`src/rtl/icache_repl_ctrl_if.sv`:
```
// Lookup/memory-side handshake bundle for the icache refill sequencer.
// master = lookup stage + memory + arrays, slave = icache_repl_ctrl.
`timescale 1ns/1ps
interface icache_repl_ctrl_if #(
   parameter int N_WAY  = 4,
   parameter int SET_W  = 6,
   parameter int LINE_W = 26
);
   logic              miss_i;
   logic [SET_W-1:0]  miss_set_i;
   logic [LINE_W-1:0] miss_line_i;
   logic [N_WAY-1:0]  valid_i;
   logic              hit_i;
   logic [SET_W-1:0]  hit_set_i;
   logic [1:0]        hit_way_i;
   logic              flush_i;
   logic              mem_req_o;
   logic [LINE_W-1:0] mem_addr_o;
   logic              mem_gnt_i;
   logic              mem_rvalid_i;
   logic              mem_err_i;
   logic [N_WAY-1:0]  way_we_o;
   logic [SET_W-1:0]  fill_set_o;
   logic              inval_all_o;
   logic              done_o;
   logic              err_o;
   logic              busy_o;

   modport master (
      output miss_i, miss_set_i, miss_line_i, valid_i, hit_i, hit_set_i, hit_way_i, flush_i,
             mem_gnt_i, mem_rvalid_i, mem_err_i,
      input  mem_req_o, mem_addr_o, way_we_o, fill_set_o, inval_all_o, done_o, err_o, busy_o
   );

   modport slave (
      input  miss_i, miss_set_i, miss_line_i, valid_i, hit_i, hit_set_i, hit_way_i, flush_i,
             mem_gnt_i, mem_rvalid_i, mem_err_i,
      output mem_req_o, mem_addr_o, way_we_o, fill_set_o, inval_all_o, done_o, err_o, busy_o
   );
endinterface

```
`src/rtl/icache_repl_ctrl.sv`:
```
// 4-way icache victim pick + refill sequencer; miss->req 1 cycle, rvalid->way_we 1 cycle, req held until gnt.
// ICACHE_PLRU_EN selects per-set tree-PLRU; default is one global round-robin counter.
`timescale 1ns/1ps
module icache_repl_ctrl #(
   parameter int N_WAY  = 4,
   parameter int N_SET  = 64,
   parameter int LINE_W = 26,
   localparam int SET_W = $clog2(N_SET)
) (
   input logic               clk_i,
   input logic               rst_i,
   icache_repl_ctrl_if.slave bus
);
   typedef enum logic [2:0] {IDLE, REQ, WAIT, FILL, FLUSH} state_t;

   state_t            state_q, state_d;
   logic [SET_W-1:0]  set_q;
   logic [LINE_W-1:0] line_q;
   logic [1:0]        victim_q;
   logic              flush_pend_q;
   logic [1:0]        inv_way, pol_way, victim_d;
   logic              any_inv;
   logic              miss_take;

   // Descending scan so the lowest-index invalid way is the one left standing.
   always_comb begin
      inv_way = 2'd0;
      any_inv = 1'b0;
      for (int i = N_WAY - 1; i >= 0; i--) begin
         if (!bus.valid_i[i]) begin
            inv_way = 2'(i);
            any_inv = 1'b1;
         end
      end
   end

   assign victim_d  = any_inv ? inv_way : pol_way;
   assign miss_take = (state_q == IDLE) && (state_d == REQ);

   always_comb begin
      state_d = state_q;
      case (state_q)
         IDLE:  if (bus.flush_i || flush_pend_q) state_d = FLUSH;
                else if (bus.miss_i)             state_d = REQ;
         REQ:   if (bus.mem_gnt_i)               state_d = WAIT;
         WAIT:  if (bus.mem_rvalid_i)            state_d = bus.mem_err_i ? IDLE : FILL;
         FILL:  state_d = IDLE;
         FLUSH: state_d = IDLE;
         default: state_d = IDLE;
      endcase
   end

   always_ff @(posedge clk_i or posedge rst_i) begin
      if (rst_i) begin
         state_q         <= IDLE;
         set_q           <= '0;
         line_q          <= '0;
         victim_q        <= 2'd0;
         flush_pend_q    <= 1'b0;
         bus.mem_req_o   <= 1'b0;
         bus.mem_addr_o  <= '0;
         bus.way_we_o    <= '0;
         bus.fill_set_o  <= '0;
         bus.inval_all_o <= 1'b0;
         bus.done_o      <= 1'b0;
         bus.err_o       <= 1'b0;
         bus.busy_o      <= 1'b0;
      end else begin
         state_q <= state_d;
         if (miss_take) begin
            set_q    <= bus.miss_set_i;
            line_q   <= bus.miss_line_i;
            victim_q <= victim_d;
         end
         // A flush arriving during FLUSH itself is kept pending rather than lost.
         if (state_q == FLUSH)                  flush_pend_q <= 1'b0;
         if (bus.flush_i && (state_q != IDLE))  flush_pend_q <= 1'b1;
         bus.mem_req_o   <= (state_d == REQ);
         bus.mem_addr_o  <= (state_d == REQ) ? (miss_take ? bus.miss_line_i : line_q) : '0;
         bus.way_we_o    <= (state_d == FILL) ? (N_WAY'(1) << victim_q) : '0;
         bus.fill_set_o  <= (state_d == FILL) ? set_q : '0;
         bus.done_o      <= (state_d == FILL);
         bus.err_o       <= (state_q == WAIT) && bus.mem_rvalid_i && bus.mem_err_i;
         bus.inval_all_o <= (state_d == FLUSH);
         bus.busy_o      <= (state_d != IDLE);
      end
   end

`ifdef ICACHE_PLRU_EN
   logic [2:0] plru_q [N_SET];
   logic [2:0] plru_cur;

   function automatic logic [2:0] plru_touch(input logic [2:0] b, input logic [1:0] w);
      plru_touch    = b;
      plru_touch[0] = ~w[1];
      if (w[1]) plru_touch[2] = ~w[0];
      else      plru_touch[1] = ~w[0];
   endfunction

   assign plru_cur = plru_q[bus.miss_set_i];
   assign pol_way  = {plru_cur[0], plru_cur[0] ? plru_cur[2] : plru_cur[1]};

   // Fill touch is written last so it overrides a same-set hit touch.
   always_ff @(posedge clk_i or posedge rst_i) begin
      if (rst_i) begin
         for (int s = 0; s < N_SET; s++) plru_q[s] <= 3'b000;
      end else if (state_q == FLUSH) begin
         for (int s = 0; s < N_SET; s++) plru_q[s] <= 3'b000;
      end else begin
         if (bus.hit_i)
            plru_q[bus.hit_set_i] <= plru_touch(plru_q[bus.hit_set_i], bus.hit_way_i);
         if (state_q == FILL)
            plru_q[set_q] <= plru_touch(plru_q[set_q], victim_q);
      end
   end
`else
   logic [1:0] rr_q;
   logic       pol_used_q;

   assign pol_way = rr_q;

   always_ff @(posedge clk_i or posedge rst_i) begin
      if (rst_i) begin
         rr_q       <= 2'd0;
         pol_used_q <= 1'b0;
      end else begin
         if (miss_take)                          pol_used_q <= ~any_inv;
         if (state_q == FLUSH)                   rr_q <= 2'd0;
         else if ((state_q == FILL) && pol_used_q) rr_q <= rr_q + 2'd1;
      end
   end
`endif
endmodule

```
`src/flat_wrapper.sv`:
```
// flat-port wrapper written by rule: the top's interface ports become plain ports
module icache_repl_ctrl_flat 
#(
   parameter int N_WAY  = 4,
   parameter int N_SET  = 64,
   parameter int LINE_W = 26,
   localparam int SET_W = $clog2(N_SET)
)
  (clk_i, rst_i, bus_miss_i, bus_miss_set_i, bus_miss_line_i, bus_valid_i, bus_hit_i, bus_hit_set_i, bus_hit_way_i, bus_flush_i, bus_mem_gnt_i, bus_mem_rvalid_i, bus_mem_err_i, bus_mem_req_o, bus_mem_addr_o, bus_way_we_o, bus_fill_set_o, bus_inval_all_o, bus_done_o, bus_err_o, bus_busy_o);
  icache_repl_ctrl_if #(.N_WAY(N_WAY), .SET_W(6), .LINE_W(LINE_W)) bus_i ();
  input logic clk_i;
  input logic rst_i;
  input wire logic [$bits(bus_i.miss_i)-1:0] bus_miss_i;
  input wire logic [$bits(bus_i.miss_set_i)-1:0] bus_miss_set_i;
  input wire logic [$bits(bus_i.miss_line_i)-1:0] bus_miss_line_i;
  input wire logic [$bits(bus_i.valid_i)-1:0] bus_valid_i;
  input wire logic [$bits(bus_i.hit_i)-1:0] bus_hit_i;
  input wire logic [$bits(bus_i.hit_set_i)-1:0] bus_hit_set_i;
  input wire logic [$bits(bus_i.hit_way_i)-1:0] bus_hit_way_i;
  input wire logic [$bits(bus_i.flush_i)-1:0] bus_flush_i;
  input wire logic [$bits(bus_i.mem_gnt_i)-1:0] bus_mem_gnt_i;
  input wire logic [$bits(bus_i.mem_rvalid_i)-1:0] bus_mem_rvalid_i;
  input wire logic [$bits(bus_i.mem_err_i)-1:0] bus_mem_err_i;
  output wire logic [$bits(bus_i.mem_req_o)-1:0] bus_mem_req_o;
  output wire logic [$bits(bus_i.mem_addr_o)-1:0] bus_mem_addr_o;
  output wire logic [$bits(bus_i.way_we_o)-1:0] bus_way_we_o;
  output wire logic [$bits(bus_i.fill_set_o)-1:0] bus_fill_set_o;
  output wire logic [$bits(bus_i.inval_all_o)-1:0] bus_inval_all_o;
  output wire logic [$bits(bus_i.done_o)-1:0] bus_done_o;
  output wire logic [$bits(bus_i.err_o)-1:0] bus_err_o;
  output wire logic [$bits(bus_i.busy_o)-1:0] bus_busy_o;
  assign bus_i.miss_i = bus_miss_i;
  assign bus_i.miss_set_i = bus_miss_set_i;
  assign bus_i.miss_line_i = bus_miss_line_i;
  assign bus_i.valid_i = bus_valid_i;
  assign bus_i.hit_i = bus_hit_i;
  assign bus_i.hit_set_i = bus_hit_set_i;
  assign bus_i.hit_way_i = bus_hit_way_i;
  assign bus_i.flush_i = bus_flush_i;
  assign bus_i.mem_gnt_i = bus_mem_gnt_i;
  assign bus_i.mem_rvalid_i = bus_mem_rvalid_i;
  assign bus_i.mem_err_i = bus_mem_err_i;
  assign bus_mem_req_o = bus_i.mem_req_o;
  assign bus_mem_addr_o = bus_i.mem_addr_o;
  assign bus_way_we_o = bus_i.way_we_o;
  assign bus_fill_set_o = bus_i.fill_set_o;
  assign bus_inval_all_o = bus_i.inval_all_o;
  assign bus_done_o = bus_i.done_o;
  assign bus_err_o = bus_i.err_o;
  assign bus_busy_o = bus_i.busy_o;
  icache_repl_ctrl #(.N_WAY(N_WAY), .N_SET(N_SET), .LINE_W(LINE_W)) u_core (.clk_i(clk_i), .rst_i(rst_i), .bus(bus_i));
endmodule
```
`config.mk`:
```
export PLATFORM = asap7
export DESIGN_NAME = icache_repl_ctrl_flat
export DESIGN_NICKNAME = d
export VERILOG_FILES = /design/src/rtl/icache_repl_ctrl_if.sv /design/src/rtl/icache_repl_ctrl.sv /design/src/flat_wrapper.sv
export SDC_FILE = /design/constraint.sdc
export NUM_CORES = 1
export LEC_CHECK = 0
export BUFFER_PORTS_ARGS = -buffer_cell BUFx2_ASAP7_75t_R
export CORE_UTILIZATION = 50
export CORNER = WC
export CTS_CLUSTER_SIZE = 12
export DETAILED_ROUTE_END_ITERATION = 8
export PLACE_DENSITY = 0.85
export SLEW_MARGIN = 10
export SYNTH_ARGS = -nofsm -noshare
export SYNTH_HDL_FRONTEND = slang
export SYNTH_SLANG_ARGS = --single-unit
```
`constraint.sdc`:
```
# times in ps, capacitances in fF
create_clock -name clk_i -period 1150 [get_ports clk_i]
set_input_delay 172.5 -clock clk_i [delete_from_list [all_inputs] [get_ports clk_i]]
set_output_delay 172.5 -clock clk_i [all_outputs]
set_load 1 [all_outputs]
```
# Word-level counts from Yosys, hierarchy flattened

Index checks and enable logic that the tools add are counted.

Word-level logic and storage cells: 59
Input bits: 52
Output and inout port bits: 41
Bits in registers: 82

Bitwise gates (word level): 1
Equality and inequality tests: 7
Reduce and logical (&&, ||, !) cells: 11
Shift-type cells: 1
Multiplexer cells: 23
Add/sub/neg operators: 1

Operator list:

| operator            | count |
|---|---|
| $mux 26             | 2 |
| $mux 2              | 8 |
| $mux 3              | 4 |
| $eq 3x2->1 const B  | 3 |
| $pmux 3 s3          | 1 |
| $eq 3x1->1 const B  | 2 |
| $eq 3x3->1 const B  | 2 |
| $mux 1              | 6 |
| $mux 6              | 1 |
| $reduce_bool 3->1   | 2 |
| $logic_and 1x1->1   | 5 |
| $mux 4              | 1 |
| $reduce_bool 2->1   | 2 |
| $shl 1x2->4 const A | 1 |
| $logic_not 3->1     | 1 |
| $add 2x1->2 const B | 1 |
| $logic_or 1x1->1    | 1 |
| $not 1->1           | 1 |

# Depth between registers and ports, before layout

Gate-level depths: netlist of run 1.

Word-level depth: 7
Gate-level depth with buffers: 7
Depth with buffers taken out: 5

# Worst setup path before layout of run 1

OpenSTA, ideal clock, no wires.

Kind: input port to flip-flop
Start point: input bus_miss_i
End point: register u_core.pol_used_q
Data required time: 1,116.1 ps
Path slack: 734.1 ps
Arrival time: 382.0 ps
Path buffers: 1
Cell stages on the path: 5
Setup time: 33.9 ps
Path through: AND3x1 AND4x2 BUFx6f AND5x1 AO21x2

Longest elaborated chain between the ends: 5

Ends and longest elaborated chain:

| what                 | line                    | RTL |
|---|---|---|
| start, declared      | flat_wrapper.sv:13      | `input wire logic [$bits(bus_i.miss_i)-1:0] bus_miss_i;` |
| $mux 3               | icache_repl_ctrl.sv:44  | `else if (bus.miss_i) state_d = REQ;` |
| $mux 3               | icache_repl_ctrl.sv:43  | `IDLE: if (bus.flush_i \|\| flush_pend_q) state_d = FLUSH;` |
| $pmux 3 s3           | icache_repl_ctrl.sv:42  | `case (state_q)` |
| $eq 3x1->1           | icache_repl_ctrl.sv:38  | `assign miss_take = (state_q == IDLE) && (state_d == REQ);` |
| $logic_and 1x1->1    | icache_repl_ctrl.sv:38  |  |
| end signal, assigned | icache_repl_ctrl.sv:127 | `if (miss_take) pol_used_q <= ~any_inv;` |
| end, declared        | icache_repl_ctrl.sv:118 | `logic pol_used_q;` |

Every way passes these cells.
A chain may end at the register's enable or synchronous reset.

# Worst setup path after layout of run 1

Start point: register u_core.state_q[0]
End point: register u_core.set_q[4]

Longest elaborated chain between the ends: 5
Elaborated cells between the ends (all ways): 10
Those cells by class: 3 x eq/ne; 5 x mux; 2 x reduce/logical

Ends and longest elaborated chain:

| what                   | line                   | RTL |
|---|---|---|
| start, declared        | icache_repl_ctrl.sv:16 | `state_t state_q, state_d;` |
| start signal, assigned | icache_repl_ctrl.sv:69 | `state_q <= state_d;` |
| $mux 3                 | icache_repl_ctrl.sv:44 |  |
| $mux 3                 | icache_repl_ctrl.sv:43 |  |
| $pmux 3 s3             | icache_repl_ctrl.sv:42 |  |
| $eq 3x1->1             | icache_repl_ctrl.sv:38 |  |
| $logic_and 1x1->1 *    | icache_repl_ctrl.sv:38 |  |
| end signal, assigned   | icache_repl_ctrl.sv:71 | `set_q <= bus.miss_set_i;` |
| end, declared          | icache_repl_ctrl.sv:17 | `logic [SET_W-1:0] set_q;` |

Mark *: on every way between the ends. The rest lies on a longest branch, timed or not.

==> impl_metrics.py, run 1 <==
metrics = {
    "clocking": {
        "clock_sink_count": 81,
        "cts_tree": "built",
        "cts-root-buf": "BUFx2",
        "number_of_hold_repair_buffers_added_at_the_cts_stage": 0,
        "path_clk_slew_ps": 60,
        "ctsResizeCount": 0,
        "cts_htree_levels": 3,
        "clk_latency_ps": 100,
        "postCtsSetupBuffers": 0,
        "cts_max_path_buffers": 2,
        "cts_inserted_buffers": 9,
    },
    "drt": {
        "dr_wl_m3_um": 434,
        "first_iter_violations": 97,
        "route.final.wire_length_um": 850,
        "drc": 0,
        "wirelength_m2_um": 280,
        "detail_route.vias_per_cell": 5.76,
        "drt.antenna.violating_nets": 0,
        "detailroute.wirelength.m4_um": 88,
        "dr_total_vias": 3215,
        "drt_first_pass_iters": 2,
        "drt-wirelength-per-cell_um": 1.52,
    },
    "cells_and_area": {
        "fraction_of_layout_cells_with_a_size_suffix_above_1": 0.360,
        "n_antenna_cell": 0,
        "post-route-util": 0.642,
        "area_growth_pct": 23.7,
        "nNetsFinal": 533,
    },
    "pwr": {
        "total_power_draw_uw": 177,
        "power.share.clock": 0.207,
        "seq_power_share": 0.485,
        "pwr_density_cell_nw_per_um2": 2830,
        "cell_internal_pwr_uw": 118,
        "p_leak_nw": 623,
        "share_comb_of_total_power": 0.308,
        "max-vdd-ir-drop_v": 0.000850,
        "p_switching_uw": 57.8,
        "power_switching_share": 0.327,
    },
    "critical_path": {
        "critical_path_arrival_ps": 637,
        "path_cells": "NAND2x1, OR5x1, BUFx2, OA21x2",
        "worstSetupStartpointType": "flop",
        "max_fanout_on_critical_path": 22,
        "timing.critical_path.slowest_cell_delay_ps": 146,
        "worstSetupPathType": "flop to flop",
        "r2r_slack_ps": 585,
        "critical_path.endpoint_type": "flop",
        "crit_slowest_cell": "DFFASRHQNx1",
        "critical_path_required_ps": 1222,
    },
    "place": {
        "placement.io_buffers": 83,
        "finalWeightedCongestion": 0.514,
        "dpl.hpwl_um": 616,
        "placement_setup_slack_ps": 565,
    },
    "timing": {
        "fin_worst_skew_ps": 9.22,
        "finalHoldViolations": 0,
        "report.final.setup_viol": 0,
        "tightest_slew_ps": 247,
        "worst_slew_margin_rel": 0.227,
        "setup_slack_ps": 585,
        "finalSetupTns_ps": 0,
        "final-max-slew-violation-count": 0,
        "setup_repair_after_global_routing_missed_its_margin": "no",
        "final_min_period_over_clock_period": 0.492,
        "max_freq_mhz": 1770,
        "period_needed_ps": 565,
    },
    "min_path": {
        "worstHoldPathType": "flop to flop",
    },
    "global_route": {
        "gr-total-overflow": 0,
        "grt_pass1_vias": 3135,
        "globalRouteTotalUtil": 0.0741,
        "pin_count_of_the_biggest_net_entering_global_routing": 55,
        "grt_first_pass_wirelength_mm": 1.40,
    },
    "synth": {
        "ys_seq_area_frac": 0.609,
        "syn_area_per_cell_um2": 0.158,
        "synth.cell_area_um2": 50.4,
        "yosys_warnings": 1,
        "yosys.cell_types.count": 31,
        "yosys_register_bits": 81,
        "postSynthCellCount": 319,
    },
    "floorplan": {
        "std_cell_rows": 36,
        "initial_utilization": 0.519,
        "pin_count": 93,
        "fp.coreArea_um2": 97.1,
        "die_y_um": 12.0,
        "die_width_um": 12.0,
        "die_area_um2": 145,
    },
    "flow_run": {
        "timing.max_cap.violations": 0,
    },
    "status": {
        "result_of_the_run": "finished, final reports clean",
    },
}
flip-flops by register name, summed over array words and instances (netlist names):
signal,count
u_core.bus.inval_all_o,1
u_core.pol_used_q,1
u_core.pol_way,2
u_core.bus.err_o,1
u_core.state_q,2
u_core.bus.fill_set_o,6
u_core.line_q,26
u_core.victim_q,2
u_core.bus.mem_addr_o,26
u_core.bus.done_o,1
u_core.bus.mem_req_o,1
u_core.set_q,6
u_core.bus.busy_o,1
u_core.flush_pend_q,1
u_core.bus.way_we_o,4
layout make-up:
type / count / area (um^2)
sequential: 81 / 30.7
fill: 504 / 34.7
timing repair buffer: 88 / 6.74
tap: 72 / 2.10
clock inverter: 5 / 0.437
multi-input combinational: 136 / 14.0
clock buffer: 11 / 1.06
inverter: 84 / 3.82
tie: 81 / 3.54
through the flow:
stage | instance area [um^2] | hold slack (ps) | std cells
final | 62.4 | 83.0 | 558
after global routing | 62.4 | 79.5 | 558
after CTS | 61.9 | 82.7 | 556
after detailed placement | 60.4 | 90.3 | 540
after global placement | 60.4 | 91.2 | 540
after floorplan | 53.9 | 86.0 | 399
power groups by stage:
stage | logic [mW] | registers (mW) | clock network, mW
finish | 0.0544 | 0.0857 | 0.0366
global route | 0.0577 | 0.0869 | 0.0392
CTS | 0.0538 | 0.0858 | 0.0371
detailed placement | 0.0533 | 0.0876 | 0
global placement | 0.0522 | 0.0871 | 0
floorplan | 0.0477 | 0.0849 | 0
placed cells by master, fill, tap and decap left out, drive strengths merged:
cell | synthesis | final
OA211 | 1 | 1
AND2 | 26 | 26
AOI211 | 1 | 1
BUF | 17 | 99
OR2 | 1 | 1
AO22 | 26 | 26
TIEHI | 1 | 81
OR3 | 6 | 6
AND4 | 3 | 3
AND5 | 2 | 2
AND3 | 8 | 8
INV | 84 | 89
AO21 | 32 | 32
OR4 | 1 | 1
NOR2 | 6 | 6
OR5 | 1 | 1
DFFASRHQN | 81 | 81
NAND2 | 10 | 10
AOI21 | 1 | 1
OA21 | 11 | 11
critical path: cells and delay by family (launching register included):
| family | cells | cell delay, ps |
|---|---|---|
| buf+inv | 1 | 118 |
| simple gates | 2 | 203 |
| flops | 1 | 146 |
| compound gates | 1 | 56 |
kinds of logic after synthesis:
| group | share of synthesized area |
|---|---|
| compound gates | 0.160 |
| other cells | 0.000868 |
| simple gates | 0.117 |
| flops | 0.609 |
| buf+inv | 0.113 |
worst paths after layout:
path	from	to	cells past startpoint
worst max register to register	u_core.state_q[0]	u_core.set_q[4]	4
max in group asynchronous	rst_i	u_core.line_q[15]	3
worst min-delay path	u_core.set_q[2]	u_core.bus.fill_set_o[2]	1
worst max-delay path	u_core.state_q[0]	u_core.set_q[4]	4
min in group asynchronous	rst_i	u_core.line_q[13]	2
worst min register to register	u_core.set_q[2]	u_core.bus.fill_set_o[2]	1
metal layers:
layer / vias up / global-route usage / part of all wire
M6: 0 / 0 / 0
M5: 0 / 0.0342 / 0.054
M7: - / 0 / 0
M3: 197 / 0.155 / 0.51
M4: 55 / 0.0293 / 0.10
M2: 1731 / 0.146 / 0.33
M1: 1232 / - / -
cell usage after synthesis:
cell type    instances  area share
TIEHIx1              1     0.00087
OR2x2                1      0.0017
INVx8                1      0.0029
BUFx6f               5       0.014
AOI211x1             1      0.0035
AOI21x1              1      0.0023
NAND2x2              1      0.0029
OR3x1                4      0.0069
AND3x1               8       0.014
AO22x1               6       0.016
OR4x2                1      0.0023
AND5x1               2      0.0046
OA21x2              11       0.022
AO21x2               3      0.0061
OR5x1                1      0.0023
OR3x2                2      0.0040
AO21x1              29       0.050
NAND2x1              9       0.016
DFFASRHQNx1         81        0.61
INVx1               82       0.071
BUFx2                4      0.0058
BUFx5                1      0.0023
AO22x2              20       0.058
INVx2                1      0.0012
NOR2x1               6       0.010
AND2x2              26       0.045
AND4x2               2      0.0046
AND4x1               1      0.0020
BUFx12f              1      0.0052
BUFx3                6       0.010
OA211x2              1      0.0023
No activity file was read; power rests on OpenSTA's default activity.
==> inputs of run 2 (changes only) <==
==> constraint.sdc (replaced) <==
# times in ps, capacitances in fF
create_clock -name clk_i -period 525 [get_ports clk_i]
set_input_delay 78.75 -clock clk_i [delete_from_list [all_inputs] [get_ports clk_i]]
set_output_delay 78.75 -clock clk_i [all_outputs]
set_load 1 [all_outputs]
==> impl_metrics.py, run 2 (synthesized netlist as in run 1, its figures left out) <==
metrics = {
    "pwr": {
        "total_power_draw_uw": 391,
        "max-vdd-ir-drop_v": 0.00184,
        "pwr_density_cell_nw_per_um2": 6110,
        "p_leak_nw": 635,
    },
    "clocking": {
        "cts-root-buf": "BUFx2",
        "path_clk_slew_ps": 59,
        "cts_inserted_buffers": 9,
        "cts_max_path_buffers": 2,
        "clock_sink_count": 81,
        "cts_tree": "built",
        "clk_latency_ps": 95,
        "cts_htree_levels": 3,
    },
    "drt": {
        "wirelength_m2_um": 293,
        "dr_total_vias": 3324,
        "detail_route.vias_per_cell": 5.71,
        "first_iter_violations": 111,
        "dr_wl_m3_um": 452,
        "drt-wirelength-per-cell_um": 1.50,
        "drc": 0,
        "drt_first_pass_iters": 4,
        "drt.antenna.violating_nets": 0,
        "route.final.wire_length_um": 873,
        "detailroute.wirelength.m4_um": 86,
    },
    "min_path": {
        "whs_endpoint": "u_core.bus.mem_addr_o[1]",
        "worstHoldPathType": "input port to flop",
        "whs_path_depth": 2,
        "hold_path_startpoint": "bus_miss_line_i[1]",
    },
    "timing": {
        "tightest_slew_ps": 222,
        "worst_slew_margin_rel": 0.306,
        "final-max-slew-violation-count": 0,
        "setup_repair_after_global_routing_missed_its_margin": "no",
        "max_freq_mhz": 2290,
        "report.final.setup_viol": 0,
        "finalHoldViolations": 0,
        "period_needed_ps": 438,
        "finalSetupTns_ps": 0,
        "hold_ws_ps": 4.63,
        "final_min_period_over_clock_period": 0.833,
        "fin_worst_skew_ps": 9.96,
    },
    "floorplan": {
        "die_area_um2": 145,
        "pin_count": 93,
        "std_cell_rows": 36,
        "die_width_um": 12.0,
        "fp.coreArea_um2": 97.1,
        "die_y_um": 12.0,
        "initial_utilization": 0.519,
    },
    "critical_path": {
        "regToRegEndpoint": "u_core.set_q[2]",
        "max_fanout_on_critical_path": 41,
        "critical_path_required_ps": 593,
        "path_cells": "NAND2x1, OR5x1, BUFx5, NAND2x1, OA21x2",
        "cp_common_cell": "NAND2x1",
        "worstSetupPathType": "flop to flop",
        "critical_path_arrival_ps": 506,
        "crit_slowest_cell": "DFFASRHQNx1",
        "r2r_slack_ps": 87,
        "worstSetupStartpointType": "flop",
        "reg2reg_from": "u_core.state_q[0]",
        "ff2ff_path_depth": 5,
        "timing.critical_path.slowest_cell_delay_ps": 145,
        "critical_path.endpoint_type": "flop",
    },
    "cells_and_area": {
        "n_antenna_cell": 0,
        "fraction_of_layout_cells_with_a_size_suffix_above_1": 0.390,
        "layout_commonest_cell": "BUFx2",
        "reg_top3": "u_core.bus.mem_addr_o: 26 flops, u_core.line_q: 26 flops",
        "nNetsFinal": 557,
        "most-common-layout-cells": "BUFx2, INVx1, DFFASRHQNx1, TIEHIx1, AO21x1",
        "area_growth_pct": 27.1,
        "layout.filler_cells": 516,
    },
    "global_route": {
        "grt_pass1_vias": 3162,
        "globalRouteTotalUtil": 0.0742,
        "grt_first_pass_wirelength_mm": 1.44,
        "pin_count_of_the_biggest_net_entering_global_routing": 47,
        "gr-total-overflow": 0,
    },
    "flow_run": {
        "timing.max_cap.violations": 0,
    },
    "status": {
        "result_of_the_run": "finished, final reports clean",
    },
    "place": {
        "finalWeightedCongestion": 0.513,
        "placement.io_buffers": 83,
        "dpl.hpwl_um": 619,
    },
}
-- run 2: cell count changes in the layout (fill, tap and decap cells not counted), moves of 2 or more --
cell,previous run,this run
BUFx12,2,0
BUFx6f,0,2
BUFx2,95,120
BUFx8,0,3
INVx5,2,0
-- run 2: cell type report --
| cell class | instances | area, um^2 | share of cell area |
|---|---|---|---|
| tap | 72 | 2.10 | 0.0328 |
| clock inverter | 1 | 0.0729 | 0.00114 |
| multi-input combinational | 136 | 14.0 | 0.218 |
| tie | 81 | 3.54 | 0.0553 |
| clock buffer | 15 | 1.53 | 0.0239 |
| timing repair buffer | 112 | 8.35 | 0.130 |
| inverter | 84 | 3.82 | 0.0596 |
| sequential | 81 | 30.7 | 0.479 |
-- run 2: worst max-delay path by stage --
stage,start,to,slack (ps),cells after the start
6_report,u_core.state_q[0],u_core.set_q[2],87,5
5_1_grt,u_core.state_q[0],u_core.set_q[4],83,5
4_1_cts,u_core.state_q[0],u_core.set_q[2],93,5
3_5_place_dp,u_core.state_q[0],u_core.set_q[5],105,5
3_3_place_gp,u_core.state_q[0],u_core.set_q[5],116,5
2_1_floorplan,rst_i,u_core.bus.busy_o,72,1
-- run 2: critical path, delay by kind of cell (launching register included) --
family	cells	cell delay [ps]
buffers and inverters	1	64
AO/OA/AOI/OAI	1	36
AND/OR/NAND/NOR	3	151
flip-flops	1	145
-- run 2: repair_timing --
action / CTS / global route
hold endpoints to repair: 0 / 23
setup endpoints to repair: 0 / 0
gates resized for setup: 0 / 0
setup buffers: 0 / 0
hold buffers: 0 / 23
-- run 2: layer usage --
layer / part of all wire / global-route usage
M2: 0.34 / 0.149
M3: 0.52 / 0.157
M4: 0.099 / 0.0280
M5: 0.047 / 0.0292
M6: 0 / 0
M7: 0 / 0
-- run 2: per-stage QoR --
| step | worst slack [ps] | cell area [um^2] | util | std cells |
|---|---|---|---|---|
| 2_1_floorplan | 71.9 | 53.9 | - | 399 |
| 3_3_place_gp | 116 | 60.8 | 0.626 | 543 |
| 3_5_place_dp | 105 | 60.8 | 0.626 | 543 |
| 4_1_cts | 93.3 | 62.4 | 0.643 | 559 |
| 5_1_grt | 82.8 | 64.1 | 0.660 | 582 |
| 6_report | 87.5 | 64.1 | 0.660 | 582 |
-- run 2: power breakdown --
group	leakage, nW	switching [mW]	internal, mW
sequential	167	0.0177	0.168
clock	25.6	0.0450	0.0382
combinational	442	0.0603	0.0621
==> inputs of run 3 (changes only) <==
==> constraint.sdc (replaced) <==
# times in ps, capacitances in fF
create_clock -name clk_i -period 420 [get_ports clk_i]
set_input_delay 63 -clock clk_i [delete_from_list [all_inputs] [get_ports clk_i]]
set_output_delay 63 -clock clk_i [all_outputs]
set_load 1 [all_outputs]
==> impl_metrics.py, run 3 (synthesized netlist as in run 1, its figures left out) <==
metrics = {
    "clocking": {
        "cts_max_path_buffers": 2,
        "path_clk_slew_ps": 59,
        "cts_tree": "built",
        "cts_inserted_buffers": 9,
        "clk_latency_ps": 98,
        "cts_htree_levels": 3,
        "cts-root-buf": "BUFx2",
        "clock_sink_count": 81,
    },
    "cells_and_area": {
        "design_area_um2": 65.6,
        "layout.filler_cells": 491,
        "n_antenna_cell": 0,
        "area_growth_pct": 30.0,
        "layout_commonest_cell": "BUFx2",
        "nNetsFinal": 576,
        "fraction_of_layout_cells_with_a_size_suffix_above_1": 0.412,
        "most-common-layout-cells": "BUFx2, INVx1, DFFASRHQNx1, TIEHIx1, AO21x1",
        "reg_top3": "u_core.bus.mem_addr_o: 26 flops, u_core.line_q: 26 flops",
    },
    "pwr": {
        "max-vdd-ir-drop_v": 0.00251,
        "p_leak_nw": 665,
        "pwr_density_cell_nw_per_um2": 7540,
    },
    "drt": {
        "first_iter_violations": 108,
        "drt.antenna.violating_nets": 0,
        "dr_total_vias": 3376,
        "dr_wl_m3_um": 438,
        "drt-wirelength-per-cell_um": 1.46,
        "detailroute.wirelength.m4_um": 90,
        "drc": 0,
        "top_signal_layer_used": "M5",
        "wirelength_m2_um": 295,
        "route.final.wire_length_um": 877,
        "drt_first_pass_iters": 2,
        "detail_route.vias_per_cell": 5.62,
    },
    "critical_path": {
        "worstSetupStartpointType": "flop",
        "max_fanout_on_critical_path": 20,
        "timing.critical_path.slowest_cell_delay_ps": 147,
        "critical_path_required_ps": 489,
        "worstSetupPathType": "flop to flop",
        "path_cells": "NAND2x1, OR5x1, BUFx2, AO21x1",
        "critical_path.endpoint_type": "flop",
        "critical_path_arrival_ps": 477,
        "crit_slowest_cell": "DFFASRHQNx1",
    },
    "global_route": {
        "globalRouteTotalUtil": 0.0779,
        "gr-total-overflow": 0,
        "grt_first_pass_wirelength_mm": 1.49,
        "grt_pass1_vias": 3240,
        "pin_count_of_the_biggest_net_entering_global_routing": 43,
    },
    "timing": {
        "final_min_period_over_clock_period": 0.971,
        "finalSetupTns_ps": 0,
        "fin_worst_skew_ps": 10.5,
        "final-max-slew-violation-count": 0,
        "worst_slew_margin_rel": 0.563,
        "setup_repair_after_global_routing_missed_its_margin": "no",
        "tightest_slew_ps": 140,
        "hold_ws_ps": 8.25,
        "period_needed_ps": 408,
        "finalHoldViolations": 0,
        "report.final.setup_viol": 0,
        "max_freq_mhz": 2450,
    },
    "place": {
        "finalWeightedCongestion": 0.534,
        "dpl.hpwl_um": 606,
        "placement.io_buffers": 83,
        "detailed_place.area_um2": 61.2,
    },
    "floorplan": {
        "die_y_um": 12.0,
        "fp.coreArea_um2": 97.1,
        "initial_utilization": 0.519,
        "die_width_um": 12.0,
        "pin_count": 93,
        "std_cell_rows": 36,
        "die_area_um2": 145,
    },
    "min_path": {
        "worstHoldPathType": "input port to flop",
    },
    "flow_run": {
        "timing.max_cap.violations": 0,
    },
    "status": {
        "result_of_the_run": "finished, final reports clean",
    },
}
==> run 3: worst max-delay path: cells and delay by family, from the launching register on <==
family | cells | cell delay (ps)
DFF | 1 | 147
buffers and inverters | 1 | 78
and+or+nand+nor | 2 | 100
AOI/OAI and AO/OA | 1 | 48
==> run 3: cell type report <==
cell class	count	area (um^2)	share of cell area
inverter	84	3.82	0.0583
tie	81	3.54	0.0540
clock buffer	13	1.31	0.0200
tap	72	2.10	0.0320
clock inverter	3	0.248	0.00378
multi-input combinational	136	14.0	0.213
sequential	81	30.7	0.468
timing repair buffer	131	9.87	0.151
==> run 3: per-stage QoR <==
step                      total power [mW]  worst slack (ps)  std cells   util
final                                0.494              12.0        601  0.675
after global routing                 0.514             0.475        601  0.675
after CTS                            0.493              11.1        599  0.673
after detailed placement             0.388              25.6        548  0.631
after global placement               0.385              29.0        548  0.631
after floorplan                      0.362              57.6        399      -
==> run 3: repair_timing <==
action	CTS	global route
gates resized for setup	0	1
endpoints found under the setup margin	0	19
hold buffers	35	0
setup buffers	0	2
hold endpoints to repair	63	0
==> run 3: path summary, 6_finish.rpt <==
check	cells past startpoint	slack (ps)	end	start
min reg2reg	2	88	u_core.bus.mem_addr_o[12]	u_core.line_q[12]
min	3	8	u_core.bus.done_o	bus_mem_err_i
min in group asynchronous	3	16	u_core.line_q[9]	rst_i
max reg2reg	4	12	u_core.line_q[12]	u_core.state_q[0]
max in group asynchronous	4	266	u_core.line_q[4]	rst_i
max	4	12	u_core.line_q[12]	u_core.state_q[0]
==> run 3: routing by layer <==
layer / up-vias / global-route usage
M5: 0 / 0.0342
M4: 52 / 0.0301
M3: 221 / 0.154
M7: - / 0
M1: 1318 / -
M2: 1785 / 0.166
M6: 0 / 0
==> run 3: where the power goes <==
part	switching (mW)	internal, mW	total [mW]	leakage, nW
logic	0.0765	0.0829	0.160	472
registers	0.0229	0.209	0.233	167
clock network	0.0585	0.0434	0.102	25.1
total	0.158	0.336	0.494	665
